File: config.mk
export PLATFORM = asap7
export DESIGN_NAME = mmio_router
export DESIGN_NICKNAME = d
export VERILOG_FILES = /design/src/rtl/params_pkg.sv /design/src/rtl/mmio_region_dec.sv /design/src/rtl/mmio_router.sv
export SDC_FILE = /design/constraint.sdc
export NUM_CORES = 1
export LEC_CHECK = 0
export BUFFER_PORTS_ARGS = -buffer_cell BUFx2_ASAP7_75t_R
export CORE_ASPECT_RATIO = 0.5
export CORE_MARGIN = 0.5
export CORE_UTILIZATION = 51
export CORNER = WC
export DETAILED_ROUTE_END_ITERATION = 8
export PLACE_DENSITY_LB_ADDON = 0.25
export RECOVER_POWER = 100
export SYNTH_ARGS = -nofsm -noshare
export SYNTH_HDL_FRONTEND = slang
export SYNTH_HIERARCHICAL = 1
export SYNTH_MINIMUM_KEEP_SIZE = 0
export SYNTH_SLANG_ARGS = --single-unit
export TNS_END_PERCENT = 50
File: constraint.sdc
# times in ps, capacitances in fF
create_clock -name clk -period 830 [get_ports clk]
set_clock_uncertainty 10 [all_clocks]
set_input_delay 41.5 -clock clk [delete_from_list [all_inputs] [get_ports clk]]
set_output_delay 41.5 -clock clk [all_outputs]
set_load 0.5 [all_outputs]
File: src/rtl/params_pkg.sv
// Shared bus widths, router FSM states and the default device-region map
// that the linker script mirrors.
package params_pkg;

  localparam int unsigned ADDR_W = 16;
  localparam int unsigned DATA_W = 16;

  typedef enum logic [1:0] {
    S_IDLE,
    S_ACCESS,
    S_RESP
  } mmio_state_t;

  // Region field values (top nibble of the address) owned by each peripheral
  localparam logic [3:0] REGION_RAM    = 4'd0;
  localparam logic [3:0] REGION_ROM    = 4'd1;
  localparam logic [3:0] REGION_MATRIX = 4'd2;
  localparam logic [3:0] REGION_IRQ    = 4'd3;
  localparam logic [3:0] REGION_REGF   = 4'd4;
  localparam logic [3:0] REGION_EXEC   = 4'd5;
  localparam logic [3:0] REGION_SPI    = 4'd6;

endpackage

File: src/rtl/mmio_region_dec.sv
// Combinational region decoder: region field plus enable mask to hit/index.
// A miss reports index N_DEV so the value can drive an "idle" ID directly.
module mmio_region_dec #(
  parameter int unsigned          N_DEV  = 7,
  parameter int unsigned          SEL_W  = 4,
  parameter logic [N_DEV-1:0]     DEV_EN = {N_DEV{1'b1}},
  parameter int unsigned          IDW    = $clog2(N_DEV + 1)
) (
  input  logic [SEL_W-1:0] region,
  output logic             hit,
  output logic [IDW-1:0]   idx
);

  always_comb begin
    hit = 1'b0;
    idx = IDW'(N_DEV);
    for (int unsigned i = 0; i < N_DEV; i++) begin
      if (region == SEL_W'(i) && DEV_EN[i]) begin
        hit = 1'b1;
        idx = IDW'(i);
      end
    end
  end

endmodule

File: src/rtl/mmio_router.sv
// Registered MMIO router: decodes the address region, runs a request/ready
// handshake with one device, enforces a timeout and records error status.
module mmio_router
  import params_pkg::*;
#(
  parameter int unsigned      N_DEV   = 7,
  parameter int unsigned      SEL_W   = 4,
  parameter logic [N_DEV-1:0] DEV_EN  = {N_DEV{1'b1}},
  parameter int unsigned      TIMEOUT = 16,
  parameter int unsigned      ERRC_W  = 8
) (
  input  logic                        clk,
  input  logic                        rst,
  input  logic                        m_rd,
  input  logic                        m_wr,
  input  logic [ADDR_W-1:0]           m_addr,
  input  logic [DATA_W-1:0]           m_wdata,
  output logic [DATA_W-1:0]           m_rdata,
  output logic                        m_ready,
  output logic                        m_err,
  output logic [N_DEV-1:0]            dev_sel,
  output logic                        dev_rd,
  output logic                        dev_wr,
  output logic [ADDR_W-1:0]           dev_addr,
  output logic [DATA_W-1:0]           dev_wdata,
  input  logic [N_DEV*DATA_W-1:0]     dev_rdata,
  input  logic [N_DEV-1:0]            dev_ready,
  output logic [$clog2(N_DEV+1)-1:0]  act_did,
  output logic [ADDR_W-1:0]           err_addr,
  output logic [ERRC_W-1:0]           err_cnt,
  input  logic                        err_clr
);

  localparam int unsigned IDW = $clog2(N_DEV + 1);
  localparam int unsigned TW  = (TIMEOUT > 1) ? $clog2(TIMEOUT) : 1;

  mmio_state_t state, state_n;

  logic [IDW-1:0]    idx, idx_n;
  logic [TW-1:0]     tcnt, tcnt_n;
  logic [N_DEV-1:0]  sel_n;
  logic              rd_n, wr_n, ready_n, err_n;
  logic [ADDR_W-1:0] addr_n, err_a, err_addr_n;
  logic [DATA_W-1:0] wdata_n, rdata_n;
  logic [IDW-1:0]    did_n;
  logic [ERRC_W-1:0] err_cnt_n;
  logic              err_ev;
  logic              hit;
  logic [IDW-1:0]    hit_idx;

  mmio_region_dec #(
    .N_DEV  (N_DEV),
    .SEL_W  (SEL_W),
    .DEV_EN (DEV_EN),
    .IDW    (IDW)
  ) u_dec (
    .region (m_addr[ADDR_W-1 -: SEL_W]),
    .hit    (hit),
    .idx    (hit_idx)
  );

  // Next-state logic also computes the next value of every output register,
  // so all outputs leave the block straight from flops.
  always_comb begin
    state_n = state;
    idx_n   = idx;
    tcnt_n  = tcnt;
    sel_n   = dev_sel;
    rd_n    = dev_rd;
    wr_n    = dev_wr;
    addr_n  = dev_addr;
    wdata_n = dev_wdata;
    rdata_n = m_rdata;
    did_n   = act_did;
    ready_n = 1'b0;
    err_n   = 1'b0;
    err_ev  = 1'b0;
    err_a   = m_addr;

    unique case (state)
      S_IDLE: begin
        if (m_rd || m_wr) begin
          if ((m_rd ^ m_wr) && hit) begin
            state_n = S_ACCESS;
            idx_n   = hit_idx;
            tcnt_n  = '0;
            sel_n   = N_DEV'(1) << hit_idx;
            rd_n    = m_rd;
            wr_n    = m_wr;
            addr_n  = m_addr;
            wdata_n = m_wdata;
            did_n   = hit_idx;
          end else begin
            state_n = S_RESP;
            ready_n = 1'b1;
            err_n   = 1'b1;
            err_ev  = 1'b1;
            did_n   = IDW'(N_DEV);
          end
        end
      end

      S_ACCESS: begin
        if (dev_ready[idx]) begin
          state_n = S_RESP;
          ready_n = 1'b1;
          rdata_n = dev_rdata[idx*DATA_W +: DATA_W];
          sel_n   = '0;
          rd_n    = 1'b0;
          wr_n    = 1'b0;
          did_n   = IDW'(N_DEV);
        end else if (tcnt == TW'(TIMEOUT - 1)) begin
          state_n = S_RESP;
          ready_n = 1'b1;
          err_n   = 1'b1;
          err_ev  = 1'b1;
          err_a   = dev_addr;
          sel_n   = '0;
          rd_n    = 1'b0;
          wr_n    = 1'b0;
          did_n   = IDW'(N_DEV);
        end else begin
          tcnt_n = tcnt + 1'b1;
        end
      end

      S_RESP: begin
        state_n = S_IDLE;
      end

      default: begin
        state_n = S_IDLE;
      end
    endcase
  end

  // A new error takes precedence over a same-cycle clear: count restarts at 1.
  always_comb begin
    err_cnt_n  = err_cnt;
    err_addr_n = err_addr;
    if (err_ev) begin
      err_addr_n = err_a;
      if (err_clr)       err_cnt_n = ERRC_W'(1);
      else if (&err_cnt) err_cnt_n = err_cnt;
      else               err_cnt_n = err_cnt + 1'b1;
    end else if (err_clr) begin
      err_cnt_n  = '0;
      err_addr_n = '0;
    end
  end

  always_ff @(posedge clk or posedge rst) begin
    if (rst) begin
      state     <= S_IDLE;
      idx       <= '0;
      tcnt      <= '0;
      dev_sel   <= '0;
      dev_rd    <= 1'b0;
      dev_wr    <= 1'b0;
      dev_addr  <= '0;
      dev_wdata <= '0;
      m_rdata   <= '0;
      m_ready   <= 1'b0;
      m_err     <= 1'b0;
      act_did   <= IDW'(N_DEV);
      err_addr  <= '0;
      err_cnt   <= '0;
    end else begin
      state     <= state_n;
      idx       <= idx_n;
      tcnt      <= tcnt_n;
      dev_sel   <= sel_n;
      dev_rd    <= rd_n;
      dev_wr    <= wr_n;
      dev_addr  <= addr_n;
      dev_wdata <= wdata_n;
      m_rdata   <= rdata_n;
      m_ready   <= ready_n;
      m_err     <= err_n;
      act_did   <= did_n;
      err_addr  <= err_addr_n;
      err_cnt   <= err_cnt_n;
    end
  end

endmodule

# Yosys cells after proc, flatten, opt, wreduce, memory -nomap -nowiden
# Index checks and enable logic that the tools add are counted.
[classes] bitwise_logic=1 eq_ne=14 shift=2 n_reduce_logical=14 order_cmp=1 mux=60 add_sub_neg=2
[op_table] operator="$shiftx 112x8->16" count=1
[op_table] operator="$mux 16" count=5
[op_table] operator="$mux 3" count=11
[op_table] operator="$mux 8" count=4
[op_table] operator="$mux 7" count=4
[op_table] operator="$mux 1" count=19
[op_table] operator="$mux 4" count=4
[op_table] operator="$pmux 7 s2" count=1
[op_table] operator="$eq 4x3->1 const B" count=3
[op_table] operator="$ne 2x2->1 const B" count=5
[op_table] operator="$add 8x1->8 const B" count=1
[op_table] operator="$eq 4x2->1 const B" count=2
[op_table] operator="$mux 2" count=4
[op_table] operator="$pmux 1 s2" count=4
[op_table] operator="$pmux 4 s2" count=1
[op_table] operator="$reduce_and 8->1" count=1
[op_table] operator="$shl 1x3->7 const A" count=1
[op_table] operator="$pmux 3 s2" count=1
[op_table] operator="$reduce_and 2->1" count=3
[op_table] operator="$reduce_and 3->1" count=2
[op_table] operator="$reduce_and 5->1" count=1
[op_table] operator="$add 4x1->4 const B" count=1
[op_table] operator="$eq 4x1->1 const B" count=1
[op_table] operator="$eq 4x4->1 const B" count=1
[op_table] operator="12 further kinds" count=13
[word_totals] output_inout_bits=86 wordCells=108 input_bits=156 regBits=95

# Depth between registers and ports, before layout
# Gate-level depths: netlist of the first run.
[depth] word_depth=14 depth_mapped=9 ltp_nobuf=7

# Modules after synthesis
# The synthesis of the first run kept the hierarchy.
[by_module_without_submodules] mod="mmio_router" cells_per_inst=616 seq_area_each_um2=36.013 instances=1 area_each_um2=82.275
[by_module_without_submodules] mod="mmio_region_dec" cells_per_inst=5 seq_area_each_um2=0.000 instances=1 area_each_um2=0.539

# Worst setup path before layout of the first run
# No wires, ideal clock.
[synth_path] path_type="register -> register" startpoint="register idx[1]" endpoint="register err_addr[0]" required_ps=806.2 period_less_slack_ps=471.0 stages_incl_launch_ff=8 setup_ps=13.8 setup_slack_ps=359.0 t_arrival_ps=447.2 path_cell_list="DFFASRHQNx1 > AND2x2 > AO21x1 > AO221x1 > AO21x2 > AND3x4 > BUFx12f > AO222x2"
[synth_between] elab_chain_cells=5 word_cells_on_any_way=8 classes_between="mux (7); reduce/logical (1)"
[synth_rtl] item="start, declared" line="mmio_router.sv:39" rtl="logic [IDW-1:0] idx, idx_n;"
[synth_rtl] item="start signal, assigned" line="mmio_router.sv:170" rtl="idx <= idx_n;"
[synth_rtl] item="$bmux 1 s3 (*)" line="mmio_router.sv:104" rtl="if (dev_ready[idx]) begin"
[synth_rtl] item="$mux 1 (not written as such) (*)" line="mmio_router.sv:104"
[synth_rtl] item="$mux 1 or $mux 16 (tied branches)" line="mmio_router.sv:104"
[synth_rtl] item="$pmux 1 s2 or $mux 16 (tied branches)" line="mmio_router.sv:80" rtl="unique case (state)"
[synth_rtl] item="$mux 16 or $reduce_bool 2->1 (tied branches)"
[synth_rtl] item="end signal, assigned" line="mmio_router.sv:181" rtl="err_addr <= err_addr_n;"
[synth_rtl] item="end, declared" line="mmio_router.sv:29" rtl="output logic [ADDR_W-1:0] err_addr,"
# Mark *: on every way between the ends. The rest lies on a longest branch, timed or not. The select of a mux whose other input is x is not followed.
# A chain may end at the register's enable or synchronous reset.

# Final worst setup path of the first run
[layout_path] startpoint="register idx[1]" endpoint="register err_addr[8]"
# Same word-level chain as after synthesis.

==> results.py, run 1 <==
metrics = {
    "detailed_routing": {
        "ant_nets": 0,
        "wirelength_m2_um": 668,
        "vias": 7231,
        "wl_um": 1948,
        "wl_per_cell_um": 1.807,
        "drt_iter0_drc": 139,
        "drc": 0,
        "viasPerCell": 6.708,
        "m4_length_um": 278,
        "routed.top_layer": "M5",
        "wl_m3_um": 930,
        "firstDrtPassIters": 4,
    },
    "clocking": {
        "numCtsBuffers": 9,
        "clkTransAtPathRegs_ps": 43,
        "cts.sinks": 95,
        "cts_max_level": 3,
        "clock_latency_ps": 95,
        "root_buffer": "BUFx4",
        "cts_tree": "built",
        "cts_max_path_buffers": 2,
    },
    "yosys": {
        "synth.ff_latch_count": 95,
        "synth.area.top_cells": "DFFASRHQNx1, INVx1, OA21x2",
        "synth.top_cell.area_share_pct": 43.49,
        "synth_ff_type": "DFFASRHQNx1",
        "synthArstFlopShare_pct": 100.0,
        "synth.largest_area_cell": "DFFASRHQNx1",
        "synth.distinct_cells": 39,
        "yosys_warnings": 33,
        "syn_inst": 621,
        "syn_area_sq_um": 82.81,
        "syn_avg_cell_area_sq_um": 0.1334,
        "yosysMostFrequentCell": "INVx1",
        "synth.yosys.seq_area_share_pct": 43.49,
        "yosys-top-cells-count": "INVx1, DFFASRHQNx1, OA21x2",
    },
    "timing": {
        "fin_setup_tns_ps": 0,
        "setup_viol": 0,
        "period_needed_ps": 661.6,
        "slew_headroom_pct": -128.2,
        "worst_slew_pin_slew_ps": 730.1,
        "rsz0062_at_grt": "no",
        "hold_violations": 0,
        "slew_viol_final": 54,
        "fmax_mhz": 1512,
        "finalCritPeriodShare_pct": 79.71,
    },
    "floorplan": {
        "core-area_sq_um": 159.7,
        "start_util_pct": 51.84,
        "fp.dieH_um": 10.01,
        "rows": 33,
        "pin_count": 242,
        "die_w_um": 19.02,
        "die-area_sq_um": 190.4,
    },
    "final_layout": {
        "finalNetCount": 1163,
        "syn2layout_area_growth_pct": 33.91,
        "finalNonFillerCells": 1078,
        "antenna_cells": 0,
        "drive_gt1_share_pct": 51.19,
    },
    "worst_setup_path": {
        "crit_top_cell": "AO21x1",
        "critPathArrivalTime_ps": 720,
        "path_max_fanout": 18,
        "cp_slowest_cell": "DFFASRHQNx1",
        "critPathKind": "reg -> reg",
        "r2r_slack_ps": 168,
        "path_cells": "INVx1 -> AO21x1 -> AO221x1 -> AO21x1 -> AND3x1 -> AO222x2",
        "setup.worst_path.end_class": "flop",
        "worst_ep_required_time_ps": 888,
        "critPathLaunchType": "flop",
        "slowest_delay_ps": 132,
    },
    "outcome": {
        "violations": "max-capacitance violations, max-slew violations",
        "status": "complete, but fails checks",
    },
    "placed_design": {
        "dp_hpwl_um": 1397,
        "place_congestion": 0.5623,
        "portBuffers": 241,
        "post-place-cells": 987,
    },
    "worst_hold_path": {
        "hp-class": "in -> reg",
    },
    "global_routing": {
        "grt_max_degree": 82,
        "globalRouteOverflowTotal": 0,
        "grt_pass1_wl_um": 3089,
        "grt_pass1_vias": 6867,
        "grt_usage_pct": 12.46,
    },
    "pwr": {
        "ir_worst_vdd_uv": 1311,
        "power_density_nw_per_um2": 5043,
        "p_leak_nw": 1106,
    },
    "flow_run": {
        "cap_viol_max_count": 1,
    },
}
where the power goes:
part	internal, mW	switching [mW]
clock network	0.0289	0.0368
logic	0.168	0.141
registers	0.163	0.0198
total	0.360	0.198
logic make-up (layout without fill, tap and decap cells):
family / Yosys count / in the layout / share of synthesized area (%)
compound gates: 211 / 211 / 29.35
buf+inv: 172 / 469 / 11.14
simple gates: 140 / 140 / 15.62
flops: 95 / 95 / 43.49
fa+ha+maj: 1 / 1 / 0.1585
other cells: 1 / 95 / 0.05282
xor+xnor: 1 / 1 / 0.1937
routing by layer:
| layer | up-vias | track usage, % |
|---|---|---|
| M1 | 2763 | - |
| M6 | 0 | 0 |
| M7 | - | 0 |
| M3 | 582 | 24.79 |
| M2 | 3764 | 27.68 |
| M5 | 0 | 3.030 |
| M4 | 122 | 5.626 |
final cells by class:
class | instances | area, sq um
well taps | 66 | 1.925
clock buffers | 12 | 1.502
inverters | 131 | 5.774
repair buffers | 322 | 23.52
clock inverters | 4 | 0.6124
flip-flops and latches | 95 | 36.01
tie cells | 95 | 4.155
fillers | 857 | 48.84
multi-input cells | 353 | 37.40
flip-flops by register name, summed over array words and instances, names as in the netlist:
name	cells
act_did	3
dev_wr	1
m_err	1
m_rdata	16
m_ready	1
dev_rd	1
err_cnt	8
dev_addr	16
dev_wdata	16
tcnt	4
err_addr	16
idx	3
state	2
dev_sel	7
placed cells by master (no fill, tap or decap), types with 2 or more instances in the layout:
| master | synthesis | final |
|---|---|---|
| INVx1 | 129 | 130 |
| OR3x1 | 4 | 4 |
| AND3x1 | 8 | 9 |
| AO21x1 | 44 | 45 |
| BUFx2 | 34 | 321 |
| OA21x2 | 52 | 52 |
| OR2x2 | 38 | 38 |
| OR5x1 | 4 | 4 |
| TIEHIx1 | 1 | 95 |
| AO221x1 | 17 | 17 |
| AOI21x1 | 11 | 11 |
| NAND2x1 | 38 | 38 |
| OR4x1 | 5 | 5 |
| AND5x1 | 3 | 3 |
| BUFx4 | 0 | 9 |
| OA211x2 | 38 | 38 |
| NOR2x1 | 5 | 5 |
| AO222x2 | 16 | 16 |
| AOI221x1 | 2 | 2 |
| AOI211x1 | 2 | 2 |
| DFFASRHQNx1 | 95 | 95 |
| OAI21x1 | 23 | 23 |
| AO32x1 | 4 | 4 |
| AND2x2 | 28 | 28 |
| BUFx10 | 0 | 2 |
through the flow:
stage	worst slack, ps	hold slack, ps	area (sq um)	util, %	total power, mW
after floorplan	193.8	46.35	86.93	-	0.4220
after global placement	303.4	65.11	103.5	64.80	0.4855
after detailed placement	291.3	65.65	103.5	64.80	0.4901
after CTS	285.5	0.3984	110.9	69.41	0.5577
after global routing	144.8	0.4146	110.9	69.42	0.5821
final	168.4	4.888	110.9	69.42	0.5592
timing repair:
action | 4_1_cts | 5_1_grt
gates resized for setup | 0 | 0
setup buffers | 0 | 0
endpoints found under the hold margin | 104 | 3
hold buffers | 72 | 3
critical path, delay by kind of cell, from the launching register on:
family | cells | cell delay [ps]
AND/OR/NAND/NOR | 1 | 124
buffers and inverters | 1 | 114
AO/OA/AOI/OAI | 4 | 246
flip-flops | 1 | 132
worst paths after layout:
check,startpoint,endpoint,depth (start not counted)
setup / recovery,idx[1]$_DFFE_PP0P_,err_addr[8]$_DFFE_PP0P_,6
hold / removal,err_clr,err_cnt[5]$_DFFE_PP0P_,4
setup reg to reg,idx[1]$_DFFE_PP0P_,err_addr[8]$_DFFE_PP0P_,6
hold reg to reg,dev_sel[4]$_DFFE_PP0P_,dev_sel[4]$_DFFE_PP0P_,1
max in group asynchronous,rst,err_cnt[4]$_DFFE_PP0P_,5
min in group asynchronous,rst,dev_addr[4]$_DFFE_PP0P_,4
Power figures use the tool's default switching activity.
==> inputs of run 2 (changes only) <==
- ABC_AREA: unset -> 1
- CORE_UTILIZATION: 51 -> 52
- clock period: 830 -> 610 ps (I/O delays scaled with it)
==> run 2 against run 1 <==
The flow finishes with violations (negative hold slack). Cell count rose by 6.9%. First-iteration DRC count fell by 19%. Clock power rose by 31%. Utilization rose by 2.1 points. Fmax rose by 20%. Area after synthesis rose by 6.5%. Routed wire length rose by 9.9%. Sequential power rose by 32%. Cell area rose by 5.5%. Hold slack got worse by 12 ps. Flip-flop and latch count did not move. Synthesized cell count rose by 9.8%. Critical endpoint is now dev_wdata[12]$_DFFE_PP0P_. Largest power group unchanged.
==> results.py, run 2 <==
metrics = {
    "final_layout": {
        "syn2layout_area_growth_pct": 32.62,
        "fillers": 899,
        "multiInputGateArea_sq_um": 43.16,
        "final_cell_mix": "BUFx2, INVx1, DFFASRHQNx1, TIEHIx1, OAI21x1",
        "finalNetCount": 1238,
        "antenna_cells": 0,
        "final_common_cell": "BUFx2",
        "utilization_pct": 71.53,
        "register_area_sq_um": 36.01,
        "drive_gt1_share_pct": 43.83,
    },
    "global_routing": {
        "grt_busiest_layer": "M2",
        "m3_usage_pct": 27.38,
        "grt_pass1_wl_um": 3426,
        "grt_max_degree": 69,
        "globalRouteOverflowTotal": 0,
        "grt_pass1_vias": 7474,
        "gr-usage-m2_pct": 30.61,
        "use_m4_pct": 3.967,
        "grt_usage_pct": 13.33,
    },
    "clocking": {
        "cts_setup_buffers": 0,
        "cts.sinks": 95,
        "cts_tree": "built",
        "clock_latency_ps": 97,
        "clkTransAtPathRegs_ps": 47,
        "numCtsBuffers": 9,
        "root_buffer": "BUFx4",
        "cts_max_level": 3,
        "cts_max_path_buffers": 2,
    },
    "placed_design": {
        "portBuffers": 241,
        "dp_slack_ps": 87.00,
        "dp_hpwl_um": 1506,
        "place_congestion": 0.5791,
    },
    "detailed_routing": {
        "drt_iter0_drc": 113,
        "wl_per_cell_um": 1.858,
        "firstDrtPassIters": 4,
        "wirelength_m2_um": 757,
        "wl_m3_um": 1018,
        "vias": 7780,
        "m4_length_um": 272,
        "wl_um": 2140,
        "viasPerCell": 6.753,
        "drc": 0,
        "ant_nets": 0,
    },
    "timing": {
        "fmax_mhz": 1811,
        "slew_viol_final": 0,
        "fin_setup_tns_ps": 0,
        "setup_viol": 0,
        "hold_violations": 18,
        "setup_ws_ps": 57.86,
        "worst_slew_pin_slew_ps": 269.5,
        "period_needed_ps": 552.1,
        "slew_headroom_pct": 15.77,
        "hold-worst-slack_ps": -6.686,
        "rsz0062_at_grt": "no",
        "finalCritPeriodShare_pct": 90.51,
    },
    "pwr": {
        "p_int_uw": 454.5,
        "switching_share_pct": 42.26,
        "power_density_nw_per_um2": 6746,
        "p_comb_share_pct": 58.6,
        "p_leak_nw": 1268,
        "p_seq_share_pct": 30.5,
        "ir_worst_vdd_uv": 2179,
        "clock_power_share_pct": 10.9,
        "p_switching_uw": 333.6,
    },
    "worst_setup_path": {
        "critPathArrivalTime_ps": 616,
        "path_max_fanout": 20,
        "setup.worst_path.end_class": "flop",
        "critPathLaunchType": "flop",
        "worst_ep_required_time_ps": 673,
        "critPathKind": "reg -> reg",
    },
    "yosys": {
        "synth.ff_latch_count": 95,
        "synth.largest_area_cell": "DFFASRHQNx1",
        "yosys_warnings": 33,
        "syn_inst": 682,
        "synth.area.top_cells": "DFFASRHQNx1, OAI21x1, OA21x2",
        "yosysMostFrequentCell": "INVx1",
        "synth.distinct_cells": 30,
        "yosys-top-cells-count": "INVx1, DFFASRHQNx1, OAI21x1",
        "synth.yosys.seq_area_share_pct": 40.81,
        "synth.top_cell.area_share_pct": 40.81,
        "syn_area_sq_um": 88.24,
        "synthArstFlopShare_pct": 100.0,
        "syn_avg_cell_area_sq_um": 0.1294,
        "synth_ff_type": "DFFASRHQNx1",
    },
    "floorplan": {
        "pin_count": 242,
        "fp.dieH_um": 10.21,
        "start_util_pct": 53.94,
        "die-area_sq_um": 198.3,
        "rows": 33,
        "die_w_um": 19.42,
        "core-area_sq_um": 163.6,
    },
    "flow_run": {
        "cap_viol_max_count": 0,
    },
    "outcome": {
        "violations": "negative hold slack",
        "status": "complete, but fails checks",
    },
    "worst_hold_path": {
        "hp-class": "in -> async",
    },
}
## run 2: cell count changes in the layout (fill, tap and decap cells not counted), moves of 11 or more
cell | before | now
AND3x1 | 9 | 58
BUFx2 | 321 | 335
NAND2x1 | 38 | 27
AO21x1 | 45 | 70
OA211x2 | 38 | 0
AO222x2 | 16 | 0
OA21x2 | 52 | 67
AOI21x1 | 11 | 43
OR2x2 | 38 | 1
INVx1 | 130 | 104
AO221x1 | 17 | 0
OAI21x1 | 23 | 75
NOR2x1 | 5 | 31
## run 2: metrics by stage
step	hold slack, ps	power (mW)	cells	area, sq um
floorplan	47.58	0.6063	776	92.36
global placement	53.61	0.6928	1053	109.1
detailed placement	55.30	0.6986	1053	109.1
CTS	0.4856	0.7897	1149	116.9
global route	0.08249	0.8220	1152	117.0
finish	-6.686	0.7894	1152	117.0
## run 2: final cells by class
class | instances | share of cell area [%]
clock buffers | 10 | 0.9594
clock inverters | 5 | 0.6728
flip-flops and latches | 95 | 30.78
tie cells | 95 | 3.551
repair buffers | 338 | 21.14
multi-input cells | 433 | 36.88
well taps | 66 | 1.645
inverters | 110 | 4.373
## run 2: logic make-up (layout without fill, tap and decap cells)
family / after synthesis / count (layout) / share of synthesized area (%)
AOI/OAI and AO/OA: 256 / 256 / 30.45
xor gates and xnor gates: 3 / 3 / 0.5453
buffers and inverters: 153 / 463 / 10.16
DFF: 95 / 95 / 40.81
other: 1 / 95 / 0.04957
and+or+nand+nor: 174 / 174 / 17.98
## run 2: layer usage
metal / vias to the layer above / share of wire, %
M7: - / 0
M4: 135 / 13
M3: 619 / 48
M5: 0 / 4.3
M1: 2927 / -
M6: 0 / 0
M2: 4099 / 35
## run 2: repair_timing
action                                 in CTS  in global routing
hold buffers                               81                  3
endpoints found under the hold margin     132                  3
gates resized for setup                     0                  0
## run 2: power groups by stage
stage | Sequential, mW | Clock, mW | Combinational (mW)
after floorplan | 0.235 | 0 | 0.371
after global placement | 0.244 | 0 | 0.449
after detailed placement | 0.245 | 0 | 0.454
after CTS | 0.241 | 0.0865 | 0.462
after global routing | 0.244 | 0.0912 | 0.486
final | 0.241 | 0.0859 | 0.463
## run 2: worst max-delay path: stages, from the launching register on
cell and delay, ps:
DFFASRHQNx1 123, AND2x2 71, AND2x2 49, INVx1 105, BUFx2 114, AO21x1 50
## run 2: worst paths after layout
kind                                         start                   endpoint  slack, ps  cells after the start
min                                            rst    m_rdata[12]$_DFFE_PP0P_         -7                      3
min in group clk                        m_addr[14]   dev_addr[14]$_DFFE_PP0P_          4                      4
min reg2reg                err_addr[3]$_DFFE_PP0P_    err_addr[3]$_DFFE_PP0P_         71                      1
max reg2reg                   state[1]$_DFFE_PP0P_  dev_wdata[12]$_DFFE_PP0P_         58                      5
max in group asynchronous                      rst   dev_wdata[5]$_DFFE_PP0P_        356                      4
max                           state[1]$_DFFE_PP0P_  dev_wdata[12]$_DFFE_PP0P_         58                      5
